### config.mk
export PLATFORM = ihp-sg13g2
export DESIGN_NAME = dp_axi_polyvec_loader
export DESIGN_NICKNAME = d
export VERILOG_FILES = /design/src/rtl/dp_axi_polyvec_loader.sv
export SDC_FILE = /design/constraint.sdc
export NUM_CORES = 1
export LEC_CHECK = 0
export ABC_AREA = 1
export BUFFER_PORTS_ARGS = -buffer_cell sg13g2_buf_1
export CAP_MARGIN = 15
export CORE_ASPECT_RATIO = 0.6
export CORE_UTILIZATION = 50
export CTS_BUF_LIST = sg13g2_buf_4
export DETAILED_ROUTE_END_ITERATION = 16
export PLACE_DENSITY = 0.85
export SLEW_MARGIN = 20
export SYNTH_ARGS = -nofsm -noshare
export SYNTH_HDL_FRONTEND = slang
export SYNTH_SLANG_ARGS = --single-unit
### constraint.sdc
create_clock -name clk -period 1.8 [get_ports clk]
set_input_delay 0.09 -clock clk [delete_from_list [all_inputs] [get_ports clk]]
set_output_delay 0.09 -clock clk [all_outputs]
set_load 0.02 [all_outputs]
### src/rtl/dp_axi_polyvec_loader.sv
// dp_axi_polyvec_loader
// Upstream write stage of the triple ping-pong polyvec buffer. Takes a
// valid/ready coefficient stream of NUM_BASE_BANK lanes per beat and writes
// NUM_POLY polys of 1<<ADDR_WIDTH words each into the buffer's write port.
// Each load is armed by i_start. One cycle after the last write-enable cycle,
// o_done pulses so the buffer rotates only after the final word is stored.
// The word count decides when a poly ends. s_last is only cross-checked
// against the count, and any disagreement is flagged in o_err_last.
module dp_axi_polyvec_loader #(
   parameter int COE_WIDTH     = 39,
   parameter int ADDR_WIDTH    = 9,
   parameter int NUM_POLY      = 3,
   parameter int NUM_BASE_BANK = 8
) (
   input  logic                                clk,
   input  logic                                rst_n,
   input  logic                                i_start,
   input  logic                                s_valid,
   output logic                                s_ready,
   input  logic [COE_WIDTH*NUM_BASE_BANK-1:0]  s_data,
   input  logic                                s_last,
   output logic [NUM_BASE_BANK*NUM_POLY-1:0]   o_axi_we,
   output logic [ADDR_WIDTH*NUM_BASE_BANK-1:0] o_axi_wraddr,
   output logic [COE_WIDTH*NUM_BASE_BANK-1:0]  o_axi_data,
   output logic                                o_done,
   output logic                                o_busy,
   output logic                                o_err_last
);

   localparam int PW = (NUM_POLY > 1) ? $clog2(NUM_POLY) : 1;

   typedef enum logic [1:0] {
      S_IDLE = 2'd0,
      S_LOAD = 2'd1,
      S_DONE = 2'd2
   } state_t;

   state_t                              r_state;
   logic                                r_ready;
   logic [NUM_BASE_BANK*NUM_POLY-1:0]   r_we;
   logic [ADDR_WIDTH*NUM_BASE_BANK-1:0] r_wraddr;
   logic [COE_WIDTH*NUM_BASE_BANK-1:0]  r_data;
   logic                                r_done;
   logic                                r_busy;
   logic                                r_err;
   logic [ADDR_WIDTH-1:0]               r_word_cnt;
   logic [PW-1:0]                       r_poly_idx;

   logic                                w_accept;
   logic                                w_last_word;
   logic                                w_last_poly;
   logic [NUM_BASE_BANK*NUM_POLY-1:0]   w_we_group;

   assign w_accept    = s_valid & r_ready;
   assign w_last_word = (r_word_cnt == {ADDR_WIDTH{1'b1}});
   assign w_last_poly = (r_poly_idx == PW'(NUM_POLY - 1));

   // Decode the current poly index into its bank write-enable group.
   always_comb begin
      w_we_group = {(NUM_BASE_BANK*NUM_POLY){1'b0}};
      for (int p = 0; p < NUM_POLY; p++) begin
         if (r_poly_idx == PW'(p)) begin
            w_we_group[p*NUM_BASE_BANK +: NUM_BASE_BANK] = {NUM_BASE_BANK{1'b1}};
         end else begin
            w_we_group[p*NUM_BASE_BANK +: NUM_BASE_BANK] = {NUM_BASE_BANK{1'b0}};
         end
      end
   end

   // Load FSM: state, counters, and every registered output.
   always_ff @(posedge clk) begin
      if (!rst_n) begin
         r_state    <= S_IDLE;
         r_ready    <= 1'b0;
         r_we       <= {(NUM_BASE_BANK*NUM_POLY){1'b0}};
         r_wraddr   <= {(ADDR_WIDTH*NUM_BASE_BANK){1'b0}};
         r_data     <= {(COE_WIDTH*NUM_BASE_BANK){1'b0}};
         r_done     <= 1'b0;
         r_busy     <= 1'b0;
         r_err      <= 1'b0;
         r_word_cnt <= {ADDR_WIDTH{1'b0}};
         r_poly_idx <= {PW{1'b0}};
      end else begin
         r_we   <= {(NUM_BASE_BANK*NUM_POLY){1'b0}};
         r_done <= 1'b0;
         case (r_state)
            S_IDLE: begin
               if (i_start) begin
                  r_state    <= S_LOAD;
                  r_ready    <= 1'b1;
                  r_busy     <= 1'b1;
                  r_err      <= 1'b0;
                  r_word_cnt <= {ADDR_WIDTH{1'b0}};
                  r_poly_idx <= {PW{1'b0}};
               end
            end
            S_LOAD: begin
               if (w_accept) begin
                  r_we       <= w_we_group;
                  r_wraddr   <= {NUM_BASE_BANK{r_word_cnt}};
                  r_data     <= s_data;
                  r_word_cnt <= r_word_cnt + ADDR_WIDTH'(1'b1);
                  if (s_last != w_last_word) begin
                     r_err <= 1'b1;
                  end
                  if (w_last_word) begin
                     if (w_last_poly) begin
                        // Drop ready together with the final accept so no beat
                        // can be taken in DONE.
                        r_state <= S_DONE;
                        r_ready <= 1'b0;
                     end else begin
                        r_poly_idx <= r_poly_idx + PW'(1'b1);
                     end
                  end
               end
            end
            S_DONE: begin
               // The final write-enable cycle is the DONE cycle, so done lands
               // on the following cycle.
               r_state <= S_IDLE;
               r_done  <= 1'b1;
               r_busy  <= 1'b0;
            end
            default: begin
               r_state <= S_IDLE;
               r_ready <= 1'b0;
               r_busy  <= 1'b0;
            end
         endcase
      end
   end

   assign s_ready      = r_ready;
   assign o_axi_we     = r_we;
   assign o_axi_wraddr = r_wraddr;
   assign o_axi_data   = r_data;
   assign o_done       = r_done;
   assign o_busy       = r_busy;
   assign o_err_last   = r_err;

endmodule

## Word level (Yosys, flattened, before mapping)

Index checks and enable logic that the tools add are counted.

| cells by class | value |
|---|---|
| add/subtract/negate cells | 2 |
| eq/ne operators | 12 |
| mux-type cells | 27 |
| bitwise logic cells | 3 |
| reductions and logical operators | 11 |

Operators with widths:

| operator | count |
|---|---|
| 8-bit two-way mux | 3 |
| 9-bit two-way mux | 2 |
| 9-bit one-hot mux with 2 select lines | 1 |
| 2-bit two-way mux | 8 |
| 2-bit inequality test, second input constant | 6 |
| 5-bit AND reduction | 2 |
| 9-bit by 1-bit adder with 9-bit output, second input constant | 1 |
| 9-bit == test, second input constant | 1 |
| 1-bit two-way mux | 8 |
| 2-bit one-hot mux with 2 select lines | 2 |
| 4-bit AND reduction | 2 |
| 3-bit AND reduction | 2 |
| 2-bit by 1-bit == test with 1-bit output, second input constant | 2 |
| 2-bit == test, second input constant | 2 |
| 2-bit zero test | 2 |
| 1-bit one-hot mux with 2 select lines | 2 |
| 2-bit AND reduction | 2 |
| 1-bit one-hot mux with 3 select lines | 1 |
| 2-bit by 1-bit adder with 2-bit output, second input constant | 1 |
| 1-bit NOT | 2 |
| 2-bit nonzero test | 1 |
| 1-bit AND | 1 |
| 1-bit inequality test | 1 |

| storage, ports and cells | value |
|---|---|
| flip-flop bits (word level) | 425 |
| input bits | 317 |
| output and inout port bits | 412 |
| word-level logic and storage cells | 65 |

## Depth between registers and ports, before layout

Gate-level depths: netlist (run 1).

| depth | value |
|---|---|
| depth in word-level cells | 5 |
| mapped depth | 11 |
| gate-level depth less buffers | 10 |

## Worst setup path after synthesis (run 1)

OpenSTA, ideal clock, no wires.

| path | value |
|---|---|
| path kind | reg2reg |
| start | register r_state[0] |
| end | register r_word_cnt[7] |
| library setup time | 122 ps |
| data arrival time | 885 ps |
| required time | 1,678 ps |
| setup slack | 793 ps |
| cell stages (with the launch flop) | 12 |
| path buffers | 1 |
| period minus slack after synthesis | 1,007 ps |
| cells stage by stage | dfrbpq_1 -> inv_2 -> nor2_2 -> inv_2 -> nor2_2 -> buf_8 -> nor2_2 -> nor2_2 -> nand2_2 -> nor2_2 -> xnor2_1 -> nor2_1 |

| on the way | value |
|---|---|
| longest elaborated chain between the ends | 3 |
| elaborated cells between the ends (all ways) | 7 |
| classes of those cells | 3 x eq/ne; 1 x mux; 3 x reduce/logical |

RTL lines:

| element | RTL line | source |
|---|---|---|
| start, declared | 38 | `state_t r_state;` |
| start signal, assigned | 73 | `r_state <= S_IDLE;` |
| start signal, assigned | 89 | `r_state <= S_LOAD;` |
| start signal, assigned | 110 | `r_state <= S_DONE;` |
| 2-bit by 1-bit == test with 1-bit output or 2-bit zero test (tied branches) | 86 | `case (r_state)` |
| 2-bit inequality test (no source line) or 2-bit nonzero test (tied branches) | n/a |  |
| 3-bit AND reduction (no source line) | n/a |  |
| end signal, assigned | 81 | `r_word_cnt <= {ADDR_WIDTH{1'b0}};` |
| end signal, assigned | 93 | `r_word_cnt <= {ADDR_WIDTH{1'b0}};` |
| end signal, assigned | 102 | `r_word_cnt <= r_word_cnt + ADDR_WIDTH'(1'b1);` |
| end, declared | 46 | `logic [ADDR_WIDTH-1:0] r_word_cnt;` |

Several ways; a longest one is shown, not always the timed one.
A chain may end at the register's enable or synchronous reset.

## Worst setup path after layout (run 1)

| path | value |
|---|---|
| start | register r_state[0] |
| end | register r_data[217], in the netlist o_axi_data[217] |

| on the way | value |
|---|---|
| longest elaborated chain between the ends | 2 |

RTL lines:

| element | RTL line | source |
|---|---|---|
| 2-bit by 1-bit == test with 1-bit output | 86 |  |
| 2-bit AND reduction (no source line) | n/a |  |
| end signal, assigned | 77 | `r_data <= {(COE_WIDTH*NUM_BASE_BANK){1'b0}};` |
| end signal, assigned | 101 | `r_data <= s_data;` |
| end, declared | 42 | `logic [COE_WIDTH*NUM_BASE_BANK-1:0] r_data;` |

Every way passes these cells.

==> results of run 1 <==
## worst paths after layout
| kind | to | depth (start not counted) |
|---|---|---|
| max | o_axi_data[217] | 10 |
| min | r_word_cnt[8] | 3 |
| max reg2reg | o_axi_data[217] | 10 |
| min reg2reg | o_axi_we[7] | 1 |
## logic make-up (layout without fill, tap and decap cells)
group                  Yosys count  after routing  synth area share
buffers and inverters          530           1671             0.128
AO/OA/AOI/OAI                  652            652             0.223
flip-flops                     341            341             0.629
other                            1            341          0.000273
AND/OR/NAND/NOR                 62             62            0.0199
XOR/XNOR                         1              1          0.000546
## cell usage after synthesis, drive strengths merged, types with 2 or more instances
cell / count / share of area
dfrbpq: 341 / 0.63
nand2: 18 / 0.0052
buf: 194 / 0.059
nand4: 2 / 0.00082
nor3: 10 / 0.0034
o21ai: 321 / 0.11
inv: 336 / 0.069
nand2b: 3 / 0.0010
a21oi: 329 / 0.11
nor4: 3 / 0.0012
nand3: 4 / 0.0014
nor2: 22 / 0.0068
## metal layers
layer	vias up	wire length, um	global-route usage
Metal1	7900	-	-
Metal2	8717	50000	0.472
Metal3	1646	37300	0.236
Metal4	46	13000	0.0374
Metal5	-	301	0.000144
## cell type report
class | count | area [um2]
clock buffers | 65 | 943
clock inverters | 27 | 167
fillers | 1707 | 11100
inverters | 336 | 1830
multi-input cells | 715 | 6460
flip-flops and latches | 341 | 16700
tie cells | 341 | 2470
repair buffers | 1243 | 12000
## cell usage in the layout (no fill, tap or decap), types with 4 or more instances in the layout
cell type and instances:
buf_2 9, o21ai_1 321, buf_4 67, inv_2 4, a21oi_1 329, nand2_1 16
dfrbpq_1 341, inv_1 356, nor2_1 16, buf_8 4, nor3_1 10, buf_1 914
dlygate4sd3_1 314, nand3_1 4, nor2_2 6, tiehi 341
## report_power, final
| part | total, uW | switching, uW | internal, uW |
|---|---|---|---|
| registers | 10600 | 100 | 10500 |
| logic | 1550 | 861 | 684 |
| clock network | 3380 | 1990 | 1390 |
## per-stage QoR
step	utilization	hold slack, ns
after floorplan	-	0.190
after global placement	0.664	0.249
after detailed placement	0.664	0.251
after CTS	0.785	0.0252
after global routing	0.785	0.00439
final	0.785	0.0417
## sequential cells by signal, indices dropped and copies added (netlist names)
| register | cells |
|---|---|
| r_word_cnt | 9 |
| r_state | 2 |
| o_busy | 1 |
| r_poly_idx | 2 |
| o_err_last | 1 |
| o_done | 1 |
| o_axi_data | 312 |
| o_axi_we | 3 |
| s_ready | 1 |
| o_axi_wraddr | 9 |
## worst max-delay path: stages (launching register included)
cell and delay (ns):
dfrbpq_1 0.21, inv_2 0.04, nor2_2 0.11, inv_2 0.07
nor2_2 0.08, buf_2 0.15, buf_2 0.15, buf_1 0.18
buf_1 0.20, o21ai_1 0.09, a21oi_1 0.15
==> flow_summary_export.csv, run 1 <==
group,metric,value,unit
placement,portBuffers,728,
setup_path,end_kind,"register",
timing,finalClockSkew,0.0270,ns
pwr,power_density,382,nW/um2
die,initial_utilization,0.514,
timing,setup_slack,0.225,ns
grt,grt_max_degree,9,
synthesis,synth-seq-cells,341,
detailed_routing,vias_per_cell,5.97,
detailed_routing,drt_iter0_markers,1650,
clock_tree,clock_latency,0.45,ns
placement,dpl-instance-area,34300,um2
clock_tree,post_cts_resized,0,
grt,grt_use_total,0.178,
timing,slew_headroom,0.915,
finish,synthToLayoutAreaGrowth,52.6,%
timing,fin_setup_tns,0,ns
detailed_routing,vias,18300,
placement,hpwl,62.2,mm
pwr,total_power,15500,uW
synthesis,synth_cell_types,21,
synthesis,yosysSeqAreaShare,0.629,
timing,worst_pin_slew,0.214,ns
run,drv_cap,0,
finish,fin_cells,3068,
clock_tree,cts_buffer_depth,3,
setup_path,cp.arrival,1.86,ns
timing,setup_viol,0,
finish,layout-drive-gt1-share,0.0310,
pwr,leakage,1.06,uW
die,boundaryPins,729,
placement,place.gp.congestion,0.635,
placement,dp_cells,2662,
clock_tree,cts_tree,"done",
setup_path,rrSetupSlack,0.23,ns
setup_path,crit_start,"r_state[0]",
die,die_h,214,um
synthesis,syn_area_per_cell,16.7,um2
worst_hold_path,min_path_type,"in -> reg",
synthesis,ys.flop_type,"dfrbpq_1",
detailed_routing,wl_per_cell,32.8,um
timing,drv_fanout,0,
setup_path,crit_type,"reg -> reg",
detailed_routing,drtPass1Iterations,7,
setup_path,startpoint_type,"register",
finish,nets,3358,
clock_tree,h-tree-depth,3,
timing,min_period,1.57,ns
timing,rsz0062_at_grt,"false",
synthesis,ys_warn_count,1,
die,core,51700,um2
clock_tree,cts_root_buffer,"buf_4",
grt,gr-total-overflow,0,
grt,grt_pass1_vias,17100,
clock_tree,cts_setup_buffers,0,
detailed_routing,drt_wl_total,101,mm
synthesis,syn_area,26600,um2
setup_path,crit_path_max_fanout,8,
detailed_routing,drcViolationCount,0,
setup_path,critical_path_required,2.09,ns
grt,antenna_found_initial,0,
finish,final_area,40600,um2
die,die-area,71000,um2
die,n_tap_cell,0,
run_status,status,"finished clean",
pwr,peakVddDrop,5520,uV
clock_tree,clk_pin_slew,0.06,ns
timing,hold_viol_final,0,
timing,post-route-period-util,0.875,
detailed_routing,ant_nets,0,
timing,drv_slew,0,
finish,n_antenna_cell,0,
worst_hold_path,min_from,"rst_n",
die,rows,46,
clock_tree,cts_sinks,341,
grt,grt_pass1_wl,143,mm
placement,post-place-ws,0.358,ns
synthesis,synthCells,1587,
timing,max_freq,635,MHz
setup_path,rr_startpoint,"r_state[0]",
die,die_width,333,um
clock_tree,cts-hold-fix-buffers,314,
clock_tree,numCtsBuffers,63,
Note: power is estimated with default switching activity, not from simulation.
==> run 2: changes to the inputs <==
--- a/config.mk
+++ b/config.mk
@@ -12,7 +12,7 @@
 export CORE_UTILIZATION = 50
 export CTS_BUF_LIST = sg13g2_buf_4
 export DETAILED_ROUTE_END_ITERATION = 16
-export PLACE_DENSITY = 0.85
+export PLACE_DENSITY_LB_ADDON = 0.12
 export SLEW_MARGIN = 20
 export SYNTH_ARGS = -nofsm -noshare
 export SYNTH_HDL_FRONTEND = slang
==> flow_summary_export.csv, run 2 (synthesis results as in run 1) <==
group,metric,value,unit
finish,final_cell_mix,"900 x buf_1, 371 x inv_1, 341 x dfrbpq_1, 341 x tiehi, 329 x a21oi_1",
clock_tree,post_cts_resized,0,
grt,grt_use_total,0.153,
pwr,power_density,376,nW/um2
die,die_h,214,um
die,boundaryPins,729,
detailed_routing,vias_per_cell,5.36,
setup_path,end_kind,"register",
setup_path,cp.arrival,1.79,ns
timing,hold_viol_final,0,
die,die-area,71000,um2
die,rows,46,
placement,place.gp.congestion,0.623,
detailed_routing,ant_nets,0,
timing,finalClockSkew,0.0166,ns
timing,drv_fanout,0,
grt,gr-total-overflow,0,
pwr,peakVddDrop,6610,uV
die,core,51700,um2
die,initial_utilization,0.514,
timing,post-route-period-util,0.831,
placement,portBuffers,728,
finish,final_area,40700,um2
grt,antenna_found_initial,0,
detailed_routing,vias,16500,
detailed_routing,drt_iter0_markers,1149,
setup_path,slowest_stage,"dfrbpq_1",
run_status,status,"finished clean",
timing,rsz0062_at_grt,"false",
clock_tree,cts_setup_buffers,0,
finish,n_antenna_cell,0,
setup_path,crit_path_max_fanout,8,
clock_tree,h-tree-depth,3,
finish,layout-drive-gt1-share,0.0347,
detailed_routing,drt_wl_total,86.6,mm
clock_tree,cts_sinks,341,
finish,largest_reg_flops,312,
clock_tree,cts_buffer_depth,3,
grt,grt_max_degree,9,
setup_path,path_buf_inv,6,
setup_path,critical_path_required,2.10,ns
setup_path,critical_path.top_delay_family,"buffers and inverters",
run,drv_cap,0,
grt,grt_pass1_wl,125,mm
setup_path,critPathMaxStageDelay,0.21,ns
die,n_tap_cell,0,
pwr,total_power,15300,uW
clock_tree,cts_root_buffer,"buf_4",
setup_path,crit_type,"reg -> reg",
pwr,leakage,0.997,uW
finish,fillCellCount,1977,
timing,drv_slew,0,
clock_tree,cts-hold-fix-buffers,314,
setup_path,startpoint_type,"register",
detailed_routing,drtPass1Iterations,5,
timing,setup_viol,0,
detailed_routing,drcViolationCount,0,
clock_tree,clk_pin_slew,0.05,ns
timing,slew_headroom,0.911,
placement,hpwl,61.6,mm
timing,min_period,1.50,ns
die,die_width,333,um
grt,grt_pass1_vias,16100,
timing,hold_slack,0.0907,ns
detailed_routing,wl_per_cell,28.1,um
finish,nets,3358,
finish,synthToLayoutAreaGrowth,53.3,%
clock_tree,cts_tree,"done",
worst_hold_path,min_path_type,"in -> reg",
finish,layout_commonest_cell,"buf_1",
placement,dpl-instance-area,34400,um2
timing,fin_setup_tns,0,ns
timing,worst_pin_slew,0.223,ns
setup_path,crit_chain,"inv_2 -> nor2_2 -> inv_2 -> nor2_2 -> buf_8 -> buf_2 -> buf_1 -> buf_2 -> o21ai_1 -> a21oi_1",
timing,max_freq,668,MHz
clock_tree,clock_latency,0.44,ns
clock_tree,numCtsBuffers,62,
-- run 2: routing by layer --
| metal | wire length, um | vias up | global-route usage |
|---|---|---|---|
| Metal5 | 19 | - | 0 |
| Metal4 | 7100 | 2 | 0.0225 |
| Metal3 | 32900 | 828 | 0.210 |
| Metal2 | 46600 | 7784 | 0.407 |
| Metal1 | - | 7914 | - |
-- run 2: layout make-up --
| cell class | count | area (um2) | area share |
|---|---|---|---|
| tie cells | 341 | 2470 | 0.0607 |
| clock buffers | 65 | 943 | 0.0232 |
| inverters | 336 | 1830 | 0.0450 |
| multi-input cells | 715 | 6460 | 0.159 |
| flip-flops and latches | 341 | 16700 | 0.410 |
| clock inverters | 40 | 223 | 0.00548 |
| repair buffers | 1244 | 12100 | 0.297 |
-- run 2: final timing paths --
kind / startpoint / end / slack (ns) / cells past startpoint
setup reg to reg: r_state[0] / o_axi_data[102] / 0.30 / 10
hold reg to reg: o_err_last / o_err_last / 0.30 / 2
hold / removal: rst_n / o_axi_data[157] / 0.09 / 4
setup / recovery: r_state[0] / o_axi_data[102] / 0.30 / 10
-- run 2: worst register-to-register path: cells and delay by family, from the launching register on --
family	cells	stage delay, ns
flip-flops	1	0.21
AO/OA/AOI/OAI	2	0.15
AND/OR/NAND/NOR	2	0.30
buffers and inverters	6	0.71
-- run 2: power by group --
part / internal (uW) / switching, uW
clock: 1400 / 1890
sequential: 10500 / 85.8
combinational: 689 / 789
total: 12600 / 2770
-- run 2: metrics by stage --
stage               instances  setup WS (ns)   util
finish                   3082          0.304  0.789
global route             3082          0.163  0.789
CTS                      3081          0.326  0.788
detailed placement       2662          0.345  0.667
global placement         2662          0.410  0.667
floorplan                1927          0.793      -
==> run 3: changes to the inputs <==
--- a/config.mk
+++ b/config.mk
@@ -5,7 +5,7 @@
 export SDC_FILE = /design/constraint.sdc
 export NUM_CORES = 1
 export LEC_CHECK = 0
-export ABC_AREA = 1
+export ABC_AREA = 0
 export BUFFER_PORTS_ARGS = -buffer_cell sg13g2_buf_1
 export CAP_MARGIN = 15
 export CORE_ASPECT_RATIO = 0.6
==> constraint.sdc (replaced) <==
create_clock -name clk -period 1.46 [get_ports clk]
set_input_delay 0.073 -clock clk [delete_from_list [all_inputs] [get_ports clk]]
set_output_delay 0.073 -clock clk [all_outputs]
set_load 0.02 [all_outputs]
==> flow_summary_export.csv, run 3 <==
group,metric,value,unit
setup_path,slowest_stage,"dfrbpq_1",
timing,hold_slack,0.175,ns
grt,grt_max_degree,9,
synthesis,ys_top_cells_by_area,"dfrbpq_1 60%, nand2_1 17%, a21oi_1 11%",
synthesis,synth_mux_area_frac,0.00130,
grt,grt_pass1_vias,16200,
setup_path,crit_chain,"nand2b_2 -> or2_1 -> buf_8 -> buf_1 -> buf_1 -> nand2_1 -> a21oi_1",
detailed_routing,drtPass1Iterations,5,
placement,dp_cells,2668,
finish,final_cell_mix,"899 x buf_1, 636 x nand2_1, 341 x dfrbpq_1, 341 x tiehi, 330 x a21oi_1",
grt,gr-total-overflow,0,
clock_tree,cts_root_buffer,"buf_4",
synthesis,synth_most_common_cell,"nand2_1",
timing,worst_pin_slew,0.326,ns
grt,grt_pass1_wl,124,mm
setup_path,crit_path_max_fanout,7,
clock_tree,cts_buffer_depth,3,
synthesis,ys.flop_type,"dfrbpq_1",
setup_path,critPathMaxStageDelay,0.23,ns
placement,place.gp.congestion,0.615,
timing,slew_headroom,0.870,
timing,min_period,1.37,ns
finish,layout_commonest_cell,"buf_1",
clock_tree,numCtsBuffers,64,
clock_tree,h-tree-depth,3,
clock_tree,cts_setup_buffers,0,
pwr,leakage,1.16,uW
finish,fillCellCount,2442,
setup_path,crit_top_cell,"buf_1",
die,rows,48,
pwr,power_density,449,nW/um2
clock_tree,clk_pin_slew,0.06,ns
synthesis,synth_comb_area_leader,"simple AND/OR/NAND/NOR gates",
setup_path,end_kind,"register",
synthesis,yosysSeqAreaShare,0.598,
timing,rsz0062_at_grt,"false",
die,die_width,340,um
finish,largest_reg_flops,312,
finish,nets,3367,
setup_path,startpoint_type,"register",
timing,fin_setup_tns,0,ns
die,n_tap_cell,0,
setup_path,reg2reg_to,"o_axi_data[66]",
detailed_routing,drcViolationCount,0,
setup_path,critical_path.top_delay_family,"buffers and inverters",
placement,portBuffers,728,
grt,grt_use_total,0.144,
die,core,55300,um2
grt,antenna_found_initial,0,
die,die-area,74200,um2
die,die_h,218,um
synthesis,synth-simple-area-share,0.185,
synthesis,syn_area,27900,um2
detailed_routing,drt_wl_total,85.2,mm
setup_path,ff2ff_path_depth,7,
timing,drv_fanout,0,
synthesis,synth-xor-area-share,0.000519,
setup_path,rrSetupSlack,0.09,ns
detailed_routing,vias,16400,
synthesis,synth_commonest_cells,"636 x nand2_1, 341 x dfrbpq_1, 330 x a21oi_1",
die,initial_utilization,0.505,
setup_path,rr_startpoint,"r_state[1]",
clock_tree,clock_latency,0.43,ns
pwr,total_power,18400,uW
clock_tree,cts_tree,"done",
finish,n_antenna_cell,0,
worst_hold_path,min_from,"s_data[21]",
timing,setup_viol,0,
setup_path,crit_type,"reg -> reg",
timing,post-route-period-util,0.939,
timing,hold_viol_final,0,
run,drv_cap,0,
timing,max_freq,729,MHz
detailed_routing,wl_per_cell,27.6,um
synthesis,synth_compound_area_frac,0.116,
detailed_routing,drt_iter0_markers,985,
synthesis,synthCells,1604,
setup_path,path_buf_inv,3,
clock_tree,cts_sinks,341,
pwr,peakVddDrop,11100,uV
finish,fin_cells,3083,
timing,drv_slew,0,
finish,layout-drive-gt1-share,0.0370,
detailed_routing,ant_nets,0,
worst_hold_path,min_path_type,"in -> reg",
synthesis,synth_top_area_frac,0.598,
setup_path,crit_start,"r_state[1]",
synthesis,synth-seq-cells,341,
synthesis,synth_cell_types,33,
worst_hold_path,holdPathStages,4,
die,boundaryPins,729,
synthesis,ys_warn_count,1,
setup_path,critical_path_required,1.75,ns
detailed_routing,vias_per_cell,5.33,
synthesis,synth_top_area_cell,"dfrbpq_1",
synthesis,syn_area_per_cell,17.4,um2
setup_path,cp.arrival,1.67,ns
placement,hpwl,61.8,mm
run_status,status,"finished clean",
finish,final_util,0.740,
timing,finalClockSkew,0.0191,ns
finish,synthToLayoutAreaGrowth,46.4,%
worst_hold_path,whs_endpoint,"o_axi_data[21]",
-- run 3: cell types whose count changed in the layout (fill, tap and decap cells not counted), sizes merged, moves of 5 or more --
cell   previous run  this run
o21ai           321        23
inv             376        42
nand2            18       638
nor2             22         8
or3               0         5
nand4             2         7
-- run 3: timing repair --
item | 4_1_cts | 5_1_grt
endpoints found under the hold margin | 324 | 0
setup endpoints to repair | 0 | 2
hold buffers | 316 | 0
resized for setup | 0 | 3
-- run 3: power by group --
group / internal (uW) / switching (uW)
registers: 12800 / 60.8
clock network: 1720 / 2310
logic: 757 / 730
-- run 3: how the worst max path moves through the flow --
stage | to | slack, ns | depth (start not counted)
floorplan | o_err_last | 0.40 | 8
global placement | o_axi_data[152] | 0.19 | 7
detailed placement | o_axi_data[171] | 0.14 | 7
CTS | o_axi_data[171] | 0.11 | 7
global route | o_axi_data[168] | 0.007 | 7
finish | o_axi_data[66] | 0.09 | 7
-- run 3: logic make-up after synthesis --
| kind of cell | count (synthesis) |
|---|---|
| AOI/OAI and AO/OA | 357 |
| and+or+nand+nor | 687 |
| other | 1 |
| muxes | 2 |
| xor gates and xnor gates | 1 |
| DFF | 341 |
| buffers and inverters | 215 |
-- run 3: stage by stage --
| step | instance area (um2) | setup WS [ns] |
|---|---|---|
| floorplan | 30400 | 0.401 |
| global placement | 34600 | 0.191 |
| detailed placement | 34600 | 0.140 |
| CTS | 40900 | 0.111 |
| global route | 40900 | 0.00652 |
| finish | 40900 | 0.0890 |
-- run 3: worst reg2reg max path, delay by kind of cell (launching register included) --
kind | cells | stage delay [ns]
AOI/OAI and AO/OA | 1 | 0.11
buffers and inverters | 3 | 0.48
DFF | 1 | 0.23
and+or+nand+nor | 3 | 0.43
-- run 3: area by class of cell --
class,instances,area (um2),area share
flip-flops and latches,341,16700,0.408
repair buffers,1247,12100,0.295
multi-input cells,1047,8470,0.207
tie cells,341,2470,0.0605
clock buffers,65,943,0.0231
clock inverters,34,205,0.00501
inverters,8,43.5,0.00106
-- run 3: metal layers --
layer,vias to the layer above,track usage,routed length [um]
Metal2,7708,0.385,45900
Metal4,2,0.0133,6450
Metal1,7964,-,-
Metal5,-,0,1
Metal3,767,0.201,32700
